### src/rtl/reg_scoreboard_if.sv
// reg_scoreboard_if: ID-stage <-> scoreboard signals; stall_cycles exists only with SCOREBOARD_STATS_EN
interface reg_scoreboard_if #(
   parameter int REG_NUM    = 32,
   parameter int ADDR_W     = 5,
   parameter int READ_PORTS = 2,
   parameter int LAT_W      = 2
);
   logic [READ_PORTS-1:0]        read_en;
   logic [READ_PORTS*ADDR_W-1:0] read_addr;
   logic                         issue_valid;
   logic                         issue_write_en;
   logic [ADDR_W-1:0]            issue_write_addr;
   logic [LAT_W-1:0]             issue_latency;
   logic                         flush;
   logic                         stall;
   logic [READ_PORTS-1:0]        port_hazard;
   logic                         issue_accept;
   logic [REG_NUM-1:0]           busy_vec;
`ifdef SCOREBOARD_STATS_EN
   logic [15:0]                  stall_cycles;
   modport master (
      output read_en, read_addr, issue_valid, issue_write_en, issue_write_addr, issue_latency, flush,
      input  stall, port_hazard, issue_accept, busy_vec, stall_cycles
   );
   modport slave (
      input  read_en, read_addr, issue_valid, issue_write_en, issue_write_addr, issue_latency, flush,
      output stall, port_hazard, issue_accept, busy_vec, stall_cycles
   );
`else
   modport master (
      output read_en, read_addr, issue_valid, issue_write_en, issue_write_addr, issue_latency, flush,
      input  stall, port_hazard, issue_accept, busy_vec
   );
   modport slave (
      input  read_en, read_addr, issue_valid, issue_write_en, issue_write_addr, issue_latency, flush,
      output stall, port_hazard, issue_accept, busy_vec
   );
`endif
endinterface

### src/rtl/reg_scoreboard.sv
// reg_scoreboard: per-register latency down-counters flagging RAW hazards to ID; SCOREBOARD_STATS_EN adds stall_cycles
module reg_scoreboard #(
   parameter int REG_NUM    = 32,
   parameter int ADDR_W     = 5,
   parameter int READ_PORTS = 2,
   parameter int LAT_W      = 2
) (
   input logic             clk,
   input logic             rst,
   reg_scoreboard_if.slave sb
);
   logic [LAT_W-1:0]      w_cnt [REG_NUM];
   logic [READ_PORTS-1:0] w_hazard;
   logic                  w_stall;
   logic                  w_load;

   for (genvar i = 0; i < READ_PORTS; i++) begin : g_port
      logic [ADDR_W-1:0] w_addr;
      assign w_addr      = sb.read_addr[i*ADDR_W +: ADDR_W];
      assign w_hazard[i] = sb.read_en[i] && w_addr != '0 && w_cnt[w_addr] != '0;
   end

   assign w_stall         = |w_hazard && !sb.flush;
   assign w_load          = sb.issue_accept && sb.issue_write_en && sb.issue_write_addr != '0;
   assign sb.stall        = w_stall;
   assign sb.port_hazard  = w_hazard;
   assign sb.issue_accept = sb.issue_valid && !w_stall;

   for (genvar r = 0; r < REG_NUM; r++) begin : g_reg
      if (r == 0) begin : g_zero
         assign w_cnt[r] = '0;
      end else begin : g_trk
         logic [LAT_W-1:0] r_cnt;
         logic [LAT_W-1:0] w_dec;
         assign w_dec = (r_cnt == '0) ? '0 : r_cnt - 1'b1;
         // flush clears, a new writer keeps the longer of old and new intervals, otherwise count down
         always_ff @(posedge clk or negedge rst)
            if (!rst) r_cnt <= '0;
            else if (sb.flush) r_cnt <= '0;
            else if (w_load && sb.issue_write_addr == ADDR_W'(r)) r_cnt <= (w_dec > sb.issue_latency) ? w_dec : sb.issue_latency;
            else r_cnt <= w_dec;
         assign w_cnt[r] = r_cnt;
      end
      assign sb.busy_vec[r] = w_cnt[r] != '0;
   end

`ifdef SCOREBOARD_STATS_EN
   logic [15:0] r_stall_cycles;
   // count stalled cycles, holding at the maximum value
   always_ff @(posedge clk or negedge rst)
      if (!rst) r_stall_cycles <= '0;
      else if (w_stall && r_stall_cycles != 16'hFFFF) r_stall_cycles <= r_stall_cycles + 16'd1;
   assign sb.stall_cycles = r_stall_cycles;
`endif
endmodule
### src/flat_wrapper.sv
// flat-port wrapper written by rule: the top's interface ports become plain ports
module reg_scoreboard_flat 
#(
   parameter int REG_NUM    = 32,
   parameter int ADDR_W     = 5,
   parameter int READ_PORTS = 2,
   parameter int LAT_W      = 2
)
  (clk, rst, sb_read_en, sb_read_addr, sb_issue_valid, sb_issue_write_en, sb_issue_write_addr, sb_issue_latency, sb_flush, sb_stall, sb_port_hazard, sb_issue_accept, sb_busy_vec);
  reg_scoreboard_if #(.REG_NUM(REG_NUM), .ADDR_W(ADDR_W), .READ_PORTS(READ_PORTS), .LAT_W(LAT_W)) sb_i ();
  input logic clk;
  input logic rst;
  input wire logic [$bits(sb_i.read_en)-1:0] sb_read_en;
  input wire logic [$bits(sb_i.read_addr)-1:0] sb_read_addr;
  input wire logic [$bits(sb_i.issue_valid)-1:0] sb_issue_valid;
  input wire logic [$bits(sb_i.issue_write_en)-1:0] sb_issue_write_en;
  input wire logic [$bits(sb_i.issue_write_addr)-1:0] sb_issue_write_addr;
  input wire logic [$bits(sb_i.issue_latency)-1:0] sb_issue_latency;
  input wire logic [$bits(sb_i.flush)-1:0] sb_flush;
  output wire logic [$bits(sb_i.stall)-1:0] sb_stall;
  output wire logic [$bits(sb_i.port_hazard)-1:0] sb_port_hazard;
  output wire logic [$bits(sb_i.issue_accept)-1:0] sb_issue_accept;
  output wire logic [$bits(sb_i.busy_vec)-1:0] sb_busy_vec;
  assign sb_i.read_en = sb_read_en;
  assign sb_i.read_addr = sb_read_addr;
  assign sb_i.issue_valid = sb_issue_valid;
  assign sb_i.issue_write_en = sb_issue_write_en;
  assign sb_i.issue_write_addr = sb_issue_write_addr;
  assign sb_i.issue_latency = sb_issue_latency;
  assign sb_i.flush = sb_flush;
  assign sb_stall = sb_i.stall;
  assign sb_port_hazard = sb_i.port_hazard;
  assign sb_issue_accept = sb_i.issue_accept;
  assign sb_busy_vec = sb_i.busy_vec;
  reg_scoreboard #(.REG_NUM(REG_NUM), .ADDR_W(ADDR_W), .READ_PORTS(READ_PORTS), .LAT_W(LAT_W)) u_core (.clk(clk), .rst(rst), .sb(sb_i));
endmodule
### config.mk
export PLATFORM = asap7
export DESIGN_NAME = reg_scoreboard_flat
export DESIGN_NICKNAME = d
export VERILOG_FILES = /design/src/rtl/reg_scoreboard_if.sv /design/src/rtl/reg_scoreboard.sv /design/src/flat_wrapper.sv
export SDC_FILE = /design/constraint.sdc
export NUM_CORES = 1
export LEC_CHECK = 0
export ABC_AREA = 1
export BUFFER_PORTS_ARGS = -buffer_cell BUFx3_ASAP7_75t_R
export CAP_MARGIN = 25
export CELL_PAD_IN_SITES_DETAIL_PLACEMENT = 0
export CELL_PAD_IN_SITES_GLOBAL_PLACEMENT = 1
export CORE_ASPECT_RATIO = 1.5
export CORE_MARGIN = 1
export CORE_UTILIZATION = 52
export CORNER = TC
export CTS_CLUSTER_DIAMETER = 5
export DETAILED_ROUTE_END_ITERATION = 10
export PLACE_DENSITY = 0.95
export REMOVE_ABC_BUFFERS = 1
export SLEW_MARGIN = 20
export SYNTH_ARGS = -nofsm -noshare
export SYNTH_HDL_FRONTEND = slang
export SYNTH_SLANG_ARGS = --single-unit
export TNS_END_PERCENT = 50
### constraint.sdc
# times in ps, capacitances in fF
create_clock -name clk -period 510 [get_ports clk]
set_input_delay 25.5 -clock clk [delete_from_list [all_inputs] [get_ports clk]]
set_output_delay 25.5 -clock clk [all_outputs]
set_load 1 [all_outputs]
Word level (Yosys, flattened, before mapping)
Index checks and enable logic that the tools add are counted.
{"block": "classes", "n_eq_ne": 31, "n_mux": 130, "n_div": 0, "shift": 0, "n_lt_le_gt_ge": 33, "mul": 0, "n_bitwise": 2, "reduce_logical": 109, "n_addsub": 31}
{"operator": "$mux W2", "n": 128}
{"operator": "$eq A5 B5 Y1 const B", "n": 16}
{"operator": "$reduce_bool A2 Y1", "n": 33}
{"operator": "$gt A2 B2 Y1", "n": 31}
{"operator": "$logic_not A2 Y1", "n": 31}
{"operator": "$sub A2 B1 Y2 const B", "n": 31}
{"operator": "$eq A5 B4 Y1 const B", "n": 8}
{"operator": "$logic_and A1 B1 Y1", "n": 39}
{"operator": "$bmux W2 S5", "n": 2}
{"operator": "$eq A5 B3 Y1 const B", "n": 4}
{"operator": "$reduce_bool A5 Y1", "n": 3}
{"operator": "$ge A6 B6 Y1 const B", "n": 2}
{"operator": "$not A5 Y6", "n": 2}
{"operator": "$eq A5 B2 Y1 const B", "n": 2}
{"operator": "$eq A5 B1 Y1 const B", "n": 1}
{"operator": "$logic_not A1 Y1", "n": 2}
{"operator": "$reduce_or A2 Y1", "n": 1}
{"block": "word_totals", "n_memories": 0, "out_inout_bits": 36, "latch_bits": 0, "wordCells": 367, "ff_bits": 62, "mem_bits_ro": 0, "ramBits": 0, "input_bits": 24}

Depth between registers and ports, before layout
Gate-level depths: netlist of run 1.
{"block": "logic_depth", "word_depth": 15, "ltp_mapped": 15, "mapped_depth_nobuf": 14}

Worst setup path after synthesis of run 1
Ideal clock, no wire load.
{"block": "synth_path", "path_type": "register to register", "startpoint": "register u_core.g_reg[3].g_trk.r_cnt[0]", "endpoint": "register u_core.g_reg[22].g_trk.r_cnt[0]", "slack_ps": 160.2, "n_path_buf": 1, "setup_ps": 20.5, "arrival_ps": 329.3, "t_required_ps": 489.5, "path_stages_with_launch": 14, "period_less_slack_ps": 349.8, "path_cell_list": "DFFASRHQNx1 -> NAND2x1 -> NOR2x1 -> OAI21x1 -> NAND2x1 -> NAND2x1 -> INVx1 -> OAI21x1 -> NAND2x2 -> AOI21x1 -> NOR3x2 -> BUFx6f -> AND3x2 -> NOR2x2"}
{"block": "synth_via", "elab_chain_cells": 14, "elab_cells_between_ends": 19, "cone_classes": "mux: 8; reduce/logical: 11"}
{"item": "start: declaration", "line_no": "reg_scoreboard.sv:33", "source": "logic [LAT_W-1:0] r_cnt;"}
{"item": "start signal: assignment", "line_no": "reg_scoreboard.sv:40", "source": "else if (w_load && sb.issue_write_addr == ADDR_W'(r)) r_cnt <= (w_dec > sb.issue_latency) ? w_dec : sb.issue_l ..."}
{"item": "start signal: assignment", "line_no": "reg_scoreboard.sv:41", "source": "else r_cnt <= w_dec;"}
{"item": "$bmux W2 S5", "line_no": "reg_scoreboard.sv:20", "source": "assign w_hazard[i] = sb.read_en[i] && w_addr != '0 && w_cnt[w_addr] != '0;"}
{"item": "$mux W2 (not written as such) (2 in a row)", "line_no": "reg_scoreboard.sv:20"}
{"item": "$reduce_bool A2 Y1", "line_no": "reg_scoreboard.sv:20"}
{"item": "$logic_and A1 B1 Y1", "line_no": "reg_scoreboard.sv:20"}
{"item": "$reduce_or A2 Y1 *", "line_no": "reg_scoreboard.sv:23", "source": "assign w_stall = |w_hazard && !sb.flush;"}
{"item": "$logic_and A1 B1 Y1 *", "line_no": "reg_scoreboard.sv:23"}
{"item": "named net sb_stall", "line_no": "flat_wrapper.sv:20", "source": "output wire logic [$bits(sb_i.stall)-1:0] sb_stall;"}
{"item": "$logic_not A1 Y1 *", "line_no": "reg_scoreboard.sv:27", "source": "assign sb.issue_accept = sb.issue_valid && !w_stall;"}
{"item": "$logic_and A1 B1 Y1 *", "line_no": "reg_scoreboard.sv:27"}
{"item": "$logic_and A1 B1 Y1 * (2 in a row)", "line_no": "reg_scoreboard.sv:24", "source": "assign w_load = sb.issue_accept && sb.issue_write_en && sb.issue_write_addr != '0;"}
{"item": "$logic_and A1 B1 Y1 *", "line_no": "reg_scoreboard.sv:40"}
{"item": "$mux W2 *", "line_no": "reg_scoreboard.sv:40"}
{"item": "$mux W2 *", "line_no": "reg_scoreboard.sv:39", "source": "else if (sb.flush) r_cnt <= '0;"}
{"item": "end signal: assignment", "line_no": "reg_scoreboard.sv:40"}
{"item": "end signal: assignment", "line_no": "reg_scoreboard.sv:41"}
{"item": "end: declaration", "line_no": "reg_scoreboard.sv:33"}
Mark *: on every way through the listed nets, which the timed path passes. The rest lies on a longest branch. The select of a mux whose other input is x is not followed.

Final worst setup path of run 1
{"block": "layout_path", "startpoint": "register u_core.g_reg[3].g_trk.r_cnt[0]", "endpoint": "register u_core.g_reg[16].g_trk.r_cnt[0]"}
{"block": "layout_via", "elab_chain_cells": 14, "elab_cells_between_ends": 19, "cone_classes": "mux: 8; reduce/logical: 11"}
{"item": "$bmux W2 S5", "line_no": "reg_scoreboard.sv:20"}
{"item": "$mux W2 (not written as such) (2 in a row)", "line_no": "reg_scoreboard.sv:20"}
{"item": "$reduce_bool A2 Y1", "line_no": "reg_scoreboard.sv:20"}
{"item": "$logic_and A1 B1 Y1", "line_no": "reg_scoreboard.sv:20"}
{"item": "$reduce_or A2 Y1 *", "line_no": "reg_scoreboard.sv:23"}
{"item": "$logic_and A1 B1 Y1 *", "line_no": "reg_scoreboard.sv:23"}
{"item": "$logic_not A1 Y1 *", "line_no": "reg_scoreboard.sv:27"}
{"item": "$logic_and A1 B1 Y1 *", "line_no": "reg_scoreboard.sv:27"}
{"item": "$logic_and A1 B1 Y1 * (2 in a row)", "line_no": "reg_scoreboard.sv:24"}
{"item": "$logic_and A1 B1 Y1 *", "line_no": "reg_scoreboard.sv:40"}
{"item": "$mux W2 *", "line_no": "reg_scoreboard.sv:40"}
{"item": "$mux W2 *", "line_no": "reg_scoreboard.sv:39"}
{"item": "end signal: assignment", "line_no": "reg_scoreboard.sv:40"}
{"item": "end signal: assignment", "line_no": "reg_scoreboard.sv:41"}
{"item": "end: declaration", "line_no": "reg_scoreboard.sv:33"}
Mark *: on every way between the ends. The rest lies on a longest branch, timed or not. The select of a mux whose other input is x is not followed.

==> results.json, run 1 <==
{
  "post-route-period-util_pct": 80.09,
  "crit_arrival_ps": 453,
  "fin_tns_setup_ps": 0,
  "finalMaxSlewViolations": 0,
  "pwr-share-comb_pct": 29.3,
  "rr_startpoint": "u_core.g_reg[3].g_trk.r_cnt[0]",
  "p_switching_uw": 111.4,
  "outcome": "finished, violations left",
  "syn_inst": 773,
  "relSlewSlack_pct": 27.06,
  "fin_crit_ps": 408.5,
  "p_per_area_mw_per_mm2": 2697,
  "rows": 59,
  "worst_pin_slew_ps": 233.4,
  "grt_max_degree": 63,
  "reg_top3": "u_core.g.g_trk.r_cnt x62",
  "hold_class": "input port to asynchronous set/reset pin",
  "hold_ws_ps": -0.2691,
  "num_vias": 6646,
  "cts_post_setup_buffers_inserted": 0,
  "cts_buffers": 9,
  "crit_path_end_kind": "register",
  "grt_pass1_vias": 6137,
  "slowest_stage": "DFFASRHQNx1",
  "cts_tree": "done",
  "largest-register": "u_core.g.g_trk.r_cnt",
  "ir_drop_v": 0.001255,
  "syn_avg_cell_area_um2": 0.1171,
  "initial_core_util_pct": 52.87,
  "max_freq_mhz": 2448,
  "cts_sinks": 62,
  "drt-vias-per-instance": 6.700,
  "violations": "negative hold slack",
  "coreArea_um2": 171.2,
  "cts_max_level": 3,
  "crit_chain": "NAND2x1 > NOR2x1 > OAI21x1 > NAND2x1 > AOI21x1 > INVx2 > OAI21x1 > NAND2x2 > AOI21x1 > NOR3x2 > BUFx6f > AND3x2 > NOR2x2",
  "holdBufCountCts": 1,
  "fill_cells": 1048,
  "seqPwrFrac_pct": 29.1,
  "p_total_uw": 267.7,
  "die_area_um2": 231.9,
  "grt_pass1_wl_um": 3104,
  "syn_area_um2": 90.51,
  "drt_iter0_drc": 192,
  "crit_type": "register to register",
  "largest_reg_flops": 62,
  "hold_viol_final": 1,
  "seq_area_um2": 23.50,
  "die_height_um": 18.16,
  "ys_seq_area_share_pct": 25.97,
  "p_int_uw": 156.2,
  "start_kind": "register",
  "post_cts_resized": 0,
  "ant_nets": 0,
  "gp_congestion": 0.5650,
  "cap_violations": 0,
  "hpwl_um": 1430,
  "die_x_um": 12.77,
  "place_ws_ps": 95.63,
  "cpPeakStageDelay_ps": 76,
  "ys_warn_count": 1,
  "ff2ff_setup_slack_ps": 102,
  "clockBufferDepth": 2,
  "drt-total-wl_um": 1970,
  "p_leak_nw": 76.14,
  "p_clk_share_pct": 41.6,
  "fin_skew_ps": 4.828,
  "layout_setup_ws_ps": 101.5,
  "fin_nets": 893,
  "drt-pass1-iter-count": 4,
  "ys_ff_latch": 62,
  "crit_start": "u_core.g_reg[3].g_trk.r_cnt[0]",
  "n_antenna_cell": 0,
  "cts-root-buf": "BUFx4",
  "clk_pin_slew_worst_paths_ps": 24,
  "drc": 0,
  "synth.distinct_cells": 32,
  "portBuffers": 58,
  "critPathMaxFanout": 26,
  "grt_usage_pct": 10.51,
  "global_route.overflow_total": 0,
  "rsz0062_at_grt": "false",
  "multi_input_comb_area_um2": 55.20,
  "ioPinCount": 60,
  "area_delta_synth_final_pct": 9.664,
  "insertion_delay_ps": 64,
  "swShare_pct": 41.62,
  "wl_per_cell_um": 1.986,
  "crit_required_ps": 554,
  "drive_above_1_share_pct": 22.65,
  "setup_viol": 0
}
-- per-stage QoR --
stage | cell area (um2) | cells | utilization [%]
CTS | 99.26 | 992 | 57.98
floorplan | 88.28 | 792 | -
global placement | 97.48 | 975 | 56.95
detailed placement | 97.48 | 975 | 56.95
global route | 99.26 | 992 | 57.98
finish | 99.26 | 992 | 57.98
-- cell usage after synthesis (all sizes together) --
library cell / instances / area, um2
AND2: 10 / 0.9331
AND3: 28 / 2.814
AND4: 1 / 0.1021
AND5: 3 / 0.3499
AO21: 31 / 2.712
AOI21: 52 / 6.065
AOI22: 4 / 0.5832
BUF: 42 / 4.899
DFFASRHQN: 62 / 23.50
INV: 149 / 6.823
NAND2: 121 / 10.82
NAND3: 39 / 6.386
NOR2: 95 / 10.00
NOR3: 1 / 0.2916
OA21: 30 / 3.062
OAI21: 65 / 7.582
OAI22: 3 / 0.4374
OR2: 5 / 0.4374
OR3: 30 / 2.624
TIEHI: 1 / 0.04374
TIELO: 1 / 0.04374
-- path summary, 6_finish.rpt --
kind	endpoint	cells after the start
min reg2reg	u_core.g_reg[16].g_trk.r_cnt[1]	2
min	u_core.g_reg[29].g_trk.r_cnt[1]	2
max in group asynchronous	u_core.g_reg[31].g_trk.r_cnt[1]	2
max reg2reg	u_core.g_reg[16].g_trk.r_cnt[0]	13
max	u_core.g_reg[16].g_trk.r_cnt[0]	13
min in group clk	u_core.g_reg[7].g_trk.r_cnt[1]	3
-- worst max-delay path: cells and delay by family, from the launching register on --
family,cells,cell delay (ps)
compound gates,4,78
flops,1,76
simple gates,7,165
buf+inv,2,48
-- per-layer routing --
layer	share of wire, %	wire [um]	GRT usage (%)	vias to the layer above
M1	-	-	-	2558
M2	34	677	23.42	3660
M3	55	1075	23.46	388
M4	8.7	172	1.492	40
M5	2.2	44	2.287	0
M7	0	0	0	-
M6	0	0	0	0
-- power groups by stage --
stage / Combinational, mW / Clock [mW] / Sequential, mW
4_1_cts: 0.0783 / 0.111 / 0.0779
5_1_grt: 0.0821 / 0.115 / 0.0779
3_5_place_dp: 0.0780 / 0 / 0.0804
2_1_floorplan: 0.0497 / 0 / 0.0804
6_report: 0.0785 / 0.111 / 0.0779
3_3_place_gp: 0.0779 / 0 / 0.0804
-- area by class of cell --
class,count,area share [%]
clock buffer,14,1.557
clock inverter,2,0.1616
inverter,149,6.889
multi-input combinational,518,55.61
sequential,62,23.68
tap,118,3.467
tie,63,2.776
timing repair buffer,66,5.861
-- cell usage in the layout (no fill, tap or decap), types with 4 or more instances in the layout --
cell,count
NAND3x1,38
AND3x2,25
OR2x2,5
NAND2x1,117
AO21x1,31
NOR2x1,66
OAI21x1,65
TIEHIx1,62
AOI21x1,52
BUFx2,4
INVx1,138
NAND2x2,4
OR3x1,30
BUFx4,9
BUFx3,64
AND2x2,9
INVx2,8
OA21x2,30
NOR2x2,29
DFFASRHQNx1,62
AOI22x1,4
-- kinds of logic after synthesis --
group / synth area share (%)
and+or+nand+nor: 38.40
buffers and inverters: 12.95
AOI/OAI and AO/OA: 22.58
DFF: 25.97
other: 0.09665
Power figures use the tool's default switching activity.
==> run 2: changes to the inputs <==
--- a/config.mk
+++ b/config.mk
@@ -12,11 +12,11 @@
 export CELL_PAD_IN_SITES_GLOBAL_PLACEMENT = 1
 export CORE_ASPECT_RATIO = 1.5
 export CORE_MARGIN = 1
-export CORE_UTILIZATION = 52
+export CORE_UTILIZATION = 43
 export CORNER = TC
 export CTS_CLUSTER_DIAMETER = 5
 export DETAILED_ROUTE_END_ITERATION = 10
-export PLACE_DENSITY = 0.95
+export PLACE_DENSITY = 0.86
 export REMOVE_ABC_BUFFERS = 1
 export SLEW_MARGIN = 20
 export SYNTH_ARGS = -nofsm -noshare
==> constraint.sdc (replaced) <==
# times in ps, capacitances in fF
create_clock -name clk -period 360 [get_ports clk]
set_input_delay 18 -clock clk [delete_from_list [all_inputs] [get_ports clk]]
set_output_delay 18 -clock clk [all_outputs]
set_load 1 [all_outputs]
==> run 2 against run 1 <==
Against the previous run: the run ends with negative hold slack, negative setup slack unresolved; critical endpoint is now u_core.g_reg[29].g_trk.r_cnt[0]; largest power group unchanged; worst hold slack worse by 4.7 ps; register-to-register slack got worse by 110 ps; largest cell class unchanged; clock power increased by 44%; clock skew shrank 0.79 ps.
==> results.json, run 2 (synthesis gave the netlist of run 1 again) <==
{
  "outcome": "finished, violations left",
  "violations": "negative hold slack, negative setup slack",
  "ioPinCount": 60,
  "grt_use_m2_pct": 21.00,
  "crit_path_end_kind": "register",
  "num_vias": 6800,
  "hpwl_um": 1527,
  "critPathMaxFanout": 18,
  "die_area_um2": 273.7,
  "portBuffers": 58,
  "wl_per_cell_um": 1.927,
  "finalMaxSlewViolations": 0,
  "largest-register": "u_core.g.g_trk.r_cnt",
  "p_leak_nw": 86.97,
  "die_x_um": 13.85,
  "hold_viol_final": 12,
  "gp_congestion": 0.5697,
  "n_antenna_cell": 0,
  "grt_max_degree": 63,
  "global_route.overflow_total": 0,
  "drive_above_1_share_pct": 27.52,
  "fin_crit_ps": 364.0,
  "largest_reg_flops": 62,
  "cts_sinks": 62,
  "reg_top3": "u_core.g.g_trk.r_cnt x62",
  "crit_type": "register to register",
  "fill_cells": 1158,
  "fin_nets": 944,
  "grt-busiest-layer": "M2",
  "ir_drop_v": 0.001199,
  "coreArea_um2": 206.6,
  "post-route-period-util_pct": 101.1,
  "cts_buffers": 9,
  "max_freq_mhz": 2747,
  "cap_violations": 0,
  "dp_cells": 1033,
  "crit_arrival_ps": 409,
  "setup_viol": 15,
  "drt-pass1-iter-count": 6,
  "start_kind": "register",
  "layout_common_cells": "INVx1 (137), NAND2x1 (111), BUFx3 (106)",
  "grtUsagem3_pct": 20.39,
  "fin_skew_ps": 4.040,
  "drt-vias-per-instance": 6.458,
  "cts-root-buf": "BUFx4",
  "area_delta_synth_final_pct": 15.90,
  "hold_class": "input port to asynchronous set/reset pin",
  "layout_setup_ws_ps": -3.988,
  "final_common_cell": "INVx1",
  "worst_pin_slew_ps": 232.4,
  "relSlewSlack_pct": 27.39,
  "ff2ff_setup_slack_ps": -4,
  "grt_use_m4_pct": 1.440,
  "rsz0062_at_grt": "true",
  "grt_pass1_vias": 6264,
  "rows": 65,
  "hold_ws_ps": -4.963,
  "crit_required_ps": 405,
  "drc": 0,
  "cts_tree": "done",
  "p_per_area_mw_per_mm2": 3707,
  "insertion_delay_ps": 63,
  "ant_nets": 0,
  "final_cells": 1053,
  "clockBufferDepth": 2,
  "cts_max_level": 3,
  "clk_pin_slew_worst_paths_ps": 21,
  "place_ws_ps": 2.477,
  "initial_core_util_pct": 43.81,
  "die_height_um": 19.77,
  "drt-total-wl_um": 2029,
  "drt_iter0_drc": 103,
  "grt_usage_pct": 9.381,
  "grt_pass1_wl_um": 3214
}
-- run 2: changes by cell type in the layout (fill, tap and decap cells not counted), sizes merged --
| cell | change |
|---|---|
| INV | -2 |
| BUF | +51 |
-- run 2: worst paths after layout --
path                                            startpoint                               to  cells past startpoint
min reg2reg                u_core.g_reg[16].g_trk.r_cnt[1]  u_core.g_reg[16].g_trk.r_cnt[1]                      2
max                        u_core.g_reg[26].g_trk.r_cnt[0]  u_core.g_reg[29].g_trk.r_cnt[0]                     14
min in group clk                                  sb_flush  u_core.g_reg[30].g_trk.r_cnt[1]                      3
max in group asynchronous                              rst  u_core.g_reg[15].g_trk.r_cnt[1]                      2
min                                                    rst   u_core.g_reg[5].g_trk.r_cnt[1]                      2
max reg2reg                u_core.g_reg[26].g_trk.r_cnt[0]  u_core.g_reg[29].g_trk.r_cnt[0]                     14
-- run 2: layout make-up --
cell class,instances,area [um2],area share (%)
tie cells,63,2.756,2.627
clock buffers,14,1.720,1.640
flip-flops and latches,62,23.50,22.40
repair buffers,117,10.73,10.23
multi-input cells,518,55.55,52.95
well taps,130,3.791,3.614
inverters,149,6.853,6.532
-- run 2: metrics by stage --
stage | area, um2 | hold WS (ps) | setup TNS, ps | util [%] | total power [mW]
after detailed placement | 102.3 | 56.72 | 0 | 49.50 | 0.2303
after CTS | 104.4 | 3.191 | 0 | 50.55 | 0.3900
final | 104.9 | -4.963 | -20.61 | 50.78 | 0.3889
after global placement | 102.3 | 55.81 | 0 | 49.50 | 0.2304
after floorplan | 88.28 | -3.163 | -4005 | - | 0.1843
after global routing | 104.9 | 3.671 | -293.6 | 50.78 | 0.4025
-- run 2: what timing repair did --
action | in CTS | in global routing
setup buffers | 2 | 2
endpoints found under the setup margin | 15 | 29
pin swaps | 3 | 5
endpoints found under the hold margin | 77 | 0
resized for setup | 3 | 5
gates cloned | 0 | 0
hold buffers | 2 | 0
-- run 2: layer usage --
metal	part of all wire, %	wire length [um]
M7	0	0
M4	7.7	157
M3	54	1086
M5	2.5	50
M2	36	734
M6	0	0
-- run 2: critical path: stages, from the launching register on --
cell         delay (ps)
DFFASRHQNx1          65
NAND2x1              29
AND2x4               26
INVx2                 7
NAND3x1              15
NAND2x1              13
NAND2x1              14
AOI21x1              18
INVx2                14
NAND2x2              11
AOI21x1              23
NOR3x2               31
BUFx6f               33
AND3x2               29
NOR2x2               10
-- run 2: power breakdown --
group          internal (mW)  switching, mW  leakage (nW)
Combinational         0.0384         0.0797          76.1
Sequential             0.110       0.000455          8.68
Clock                 0.0867         0.0736          2.17
Total                  0.235          0.154          87.0
==> run 3: changes to the inputs <==
--- a/config.mk
+++ b/config.mk
@@ -5,9 +5,7 @@
 export SDC_FILE = /design/constraint.sdc
 export NUM_CORES = 1
 export LEC_CHECK = 0
-export ABC_AREA = 1
 export BUFFER_PORTS_ARGS = -buffer_cell BUFx3_ASAP7_75t_R
-export CAP_MARGIN = 25
 export CELL_PAD_IN_SITES_DETAIL_PLACEMENT = 0
 export CELL_PAD_IN_SITES_GLOBAL_PLACEMENT = 1
 export CORE_ASPECT_RATIO = 1.5
@@ -18,7 +16,6 @@
 export DETAILED_ROUTE_END_ITERATION = 10
 export PLACE_DENSITY = 0.86
 export REMOVE_ABC_BUFFERS = 1
-export SLEW_MARGIN = 20
 export SYNTH_ARGS = -nofsm -noshare
 export SYNTH_HDL_FRONTEND = slang
 export SYNTH_SLANG_ARGS = --single-unit
==> run 3 against run 2 <==
Against the previous run: final cell count fell by 16%; the flow finishes with violations (negative setup slack); combinational power down 8%; first-iteration DRC count rose by 47%; highest routed layer unchanged; critical endpoint is now sb_stall.
==> results.json, run 3 <==
{
  "ir_drop_v": 0.001582,
  "syn_avg_cell_area_um2": 0.1289,
  "wl_per_cell_um": 2.362,
  "synth.distinct_cells": 40,
  "cts_tree": "done",
  "portBuffers": 58,
  "cts_max_level": 3,
  "die_height_um": 17.84,
  "n_antenna_cell": 0,
  "whs_path_depth": 4,
  "grt_pass1_vias": 5928,
  "finalMaxSlewViolations": 0,
  "p_leak_nw": 85.03,
  "ant_nets": 0,
  "timing.critical_path.mode_cell": "OA211x2",
  "r2r_cells": 11,
  "drt-total-wl_um": 2090,
  "largest-register": "u_core.g.g_trk.r_cnt",
  "area_delta_synth_final_pct": 29.81,
  "pwr-share-comb_pct": 28.5,
  "dp_cells": 849,
  "yosys.area.top_type": "DFFASRHQNx1",
  "fill_cells": 872,
  "worst_pin_slew_ps": 197.4,
  "start_kind": "register",
  "layout_common_cells": "BUFx3 (151), DFFASRHQNx1 (62), TIEHIx1 (62)",
  "p_per_area_mw_per_mm2": 4092,
  "rr_endpoint": "u_core.g_reg[2].g_trk.r_cnt[0]",
  "hold_viol_final": 0,
  "drt_iter0_drc": 151,
  "placed_area_um2": 88.37,
  "rsz0062_at_grt": "true",
  "crit_arrival_ps": 373,
  "gp_congestion": 0.6214,
  "hold_ws_ps": 6.241,
  "final_common_cell": "BUFx3",
  "yosysMostFrequentCell": "DFFASRHQNx1",
  "drc": 0,
  "die_area_um2": 224.1,
  "wl_m4_um": 223,
  "holdCritStartpoint": "sb_issue_write_addr[3]",
  "synth_top_flop_cell": "DFFASRHQNx1",
  "cap_violations": 0,
  "layout_setup_ws_ps": -30.57,
  "crit_chain": "NAND2x1 > OA211x2 > OR4x1 > OA211x2 > OA211x2 > OAI21x1 > INVx3 > BUFx6f > BUFx6f",
  "fin_skew_ps": 4.838,
  "reg_top3": "u_core.g.g_trk.r_cnt x62",
  "ff2ff_setup_slack_ps": -30,
  "cts-root-buf": "BUFx4",
  "ys_seq_area_share_pct": 32.66,
  "ioPinCount": 60,
  "seqPwrFrac_pct": 28.7,
  "p_total_uw": 382.2,
  "crit_start": "u_core.g_reg[13].g_trk.r_cnt[1]",
  "final_cells": 885,
  "fin_nets": 788,
  "ys_ff_latch": 62,
  "rr_startpoint": "u_core.g_reg[13].g_trk.r_cnt[1]",
  "insertion_delay_ps": 65,
  "wl_m3_um": 1136,
  "p_int_uw": 230.3,
  "global_route.overflow_total": 0,
  "synth_commonest_cells": "DFFASRHQNx1 (62), INVx1 (58), NAND2x1 (43)",
  "crit_type": "register to output pin",
  "initial_core_util_pct": 43.63,
  "critPathMaxFanout": 3,
  "synth_top_area_share_pct": 32.66,
  "num_vias": 6359,
  "max_freq_mhz": 2560,
  "drt-m2-wl_um": 629,
  "ys_async_sr_fraction_pct": 100.0,
  "postLayoutCellArea_um2": 93.40,
  "drt-vias-per-instance": 7.185,
  "p_clk_share_pct": 42.8,
  "hold_class": "input port to register",
  "hpwl_um": 1564,
  "clockBufferDepth": 2,
  "synth_area_leaders": "DFFASRHQNx1 (33%), OA21x2 (5.4%), NAND2x1 (5.2%)",
  "syn_area_um2": 71.95,
  "clk_pin_slew_worst_paths_ps": 25,
  "relSlewSlack_pct": 38.33,
  "grt_pass1_wl_um": 3201,
  "crit_path_end_kind": "output pin",
  "grt_usage_pct": 11.25,
  "die_x_um": 12.56,
  "drt-pass1-iter-count": 4,
  "coreArea_um2": 164.9,
  "holdPathEnd": "u_core.g_reg[10].g_trk.r_cnt[0]",
  "violations": "negative setup slack",
  "fin_crit_ps": 390.6,
  "cts_sinks": 62,
  "drive_above_1_share_pct": 43.82,
  "grt_max_degree": 61,
  "crit_required_ps": 342,
  "syn_inst": 558,
  "swShare_pct": 39.72,
  "post-route-period-util_pct": 108.5,
  "p_switching_uw": 151.8,
  "cpPeakStageDelay_ps": 69,
  "rows": 58,
  "slowest_stage": "DFFASRHQNx1",
  "largest_reg_flops": 62,
  "outcome": "finished, violations left",
  "cts_buffers": 9,
  "ys_warn_count": 1,
  "setup_viol": 62
}
run 3: cell types whose count changed in the layout (fill, tap and decap cells not counted), moves of 29 or more:
cell,before,now
AND3x1,3,41
NAND2x1,111,43
INVx1,137,56
BUFx3,106,151
NOR2x1,66,16
OAI21x1,65,10
OA211x2,0,29
run 3: metrics by stage:
step / worst slack, ps / util, % / TNS, ps
2_1_floorplan: -35.90 / - / -894.6
3_3_place_gp: -7.740 / 53.59 / -116.4
3_5_place_dp: -14.65 / 53.59 / -334.2
4_1_cts: -29.74 / 55.81 / -738.4
5_1_grt: -41.33 / 56.64 / -1326
6_report: -30.57 / 56.64 / -898.8
run 3: cell type report:
class                           instances  area, um2  area share [%]
Multi-Input combinational cell        396      43.01           46.05
Inverter                               59      2.654           2.841
Tie cell                               63      2.756           2.950
Tap cell                              116      3.383           3.622
Clock inverter                          5     0.4811          0.5151
Clock buffer                           11      1.327           1.421
Sequential cell                        62      23.50           25.16
Timing Repair Buffer                  173      16.29           17.44
run 3: cells by family (layout without fill, tap and decap cells):
group | count (synthesis) | count (layout) | synth area share [%]
compound gates | 164 | 164 | 28.29
buf+inv | 98 | 248 | 8.369
flops | 62 | 62 | 32.66
other cells | 2 | 63 | 0.1216
simple gates | 232 | 232 | 30.56
run 3: worst max-delay path: cells and delay by family, from the launching register on:
kind,cells,cell delay [ps]
flip-flops,1,69
AO/OA/AOI/OAI,4,135
buffers and inverters,3,49
AND/OR/NAND/NOR,2,54
run 3: metal layers:
metal	vias to the layer above	part of all wire, %	global-route usage, %
M7	-	0	0
M6	0	0	0
M5	0	4.8	4.126
M4	76	11	2.123
M3	488	54	25.40
M2	3460	30	22.73
M1	2335	-	-
run 3: repair_timing:
item / 4_1_cts / 5_1_grt
pin swaps: 8 / 32
setup buffers: 8 / 7
hold buffers: 5 / 0
gates cloned: 1 / 1
hold endpoints to repair: 67 / 0
gates resized for setup: 15 / 17
setup endpoints to repair: 49 / 63
run 3: power groups by stage:
stage	Combinational (mW)	Clock, mW	Sequential [mW]
after floorplan	0.0487	0	0.114
after global placement	0.0935	0	0.113
after detailed placement	0.0941	0	0.114
after CTS	0.102	0.163	0.110
after global routing	0.112	0.170	0.110
final	0.109	0.164	0.110
run 3: worst max path at each step:
stage | to | slack [ps] | depth (start not counted)
after global routing | sb_stall | -41 | 10
after detailed placement | u_core.g_reg[27].g_trk.r_cnt[1] | -15 | 10
after floorplan | u_core.g_reg[10].g_trk.r_cnt[1] | -36 | 8
after global placement | u_core.g_reg[5].g_trk.r_cnt[0] | -8 | 10
after CTS | sb_stall | -30 | 10
final | sb_stall | -31 | 9
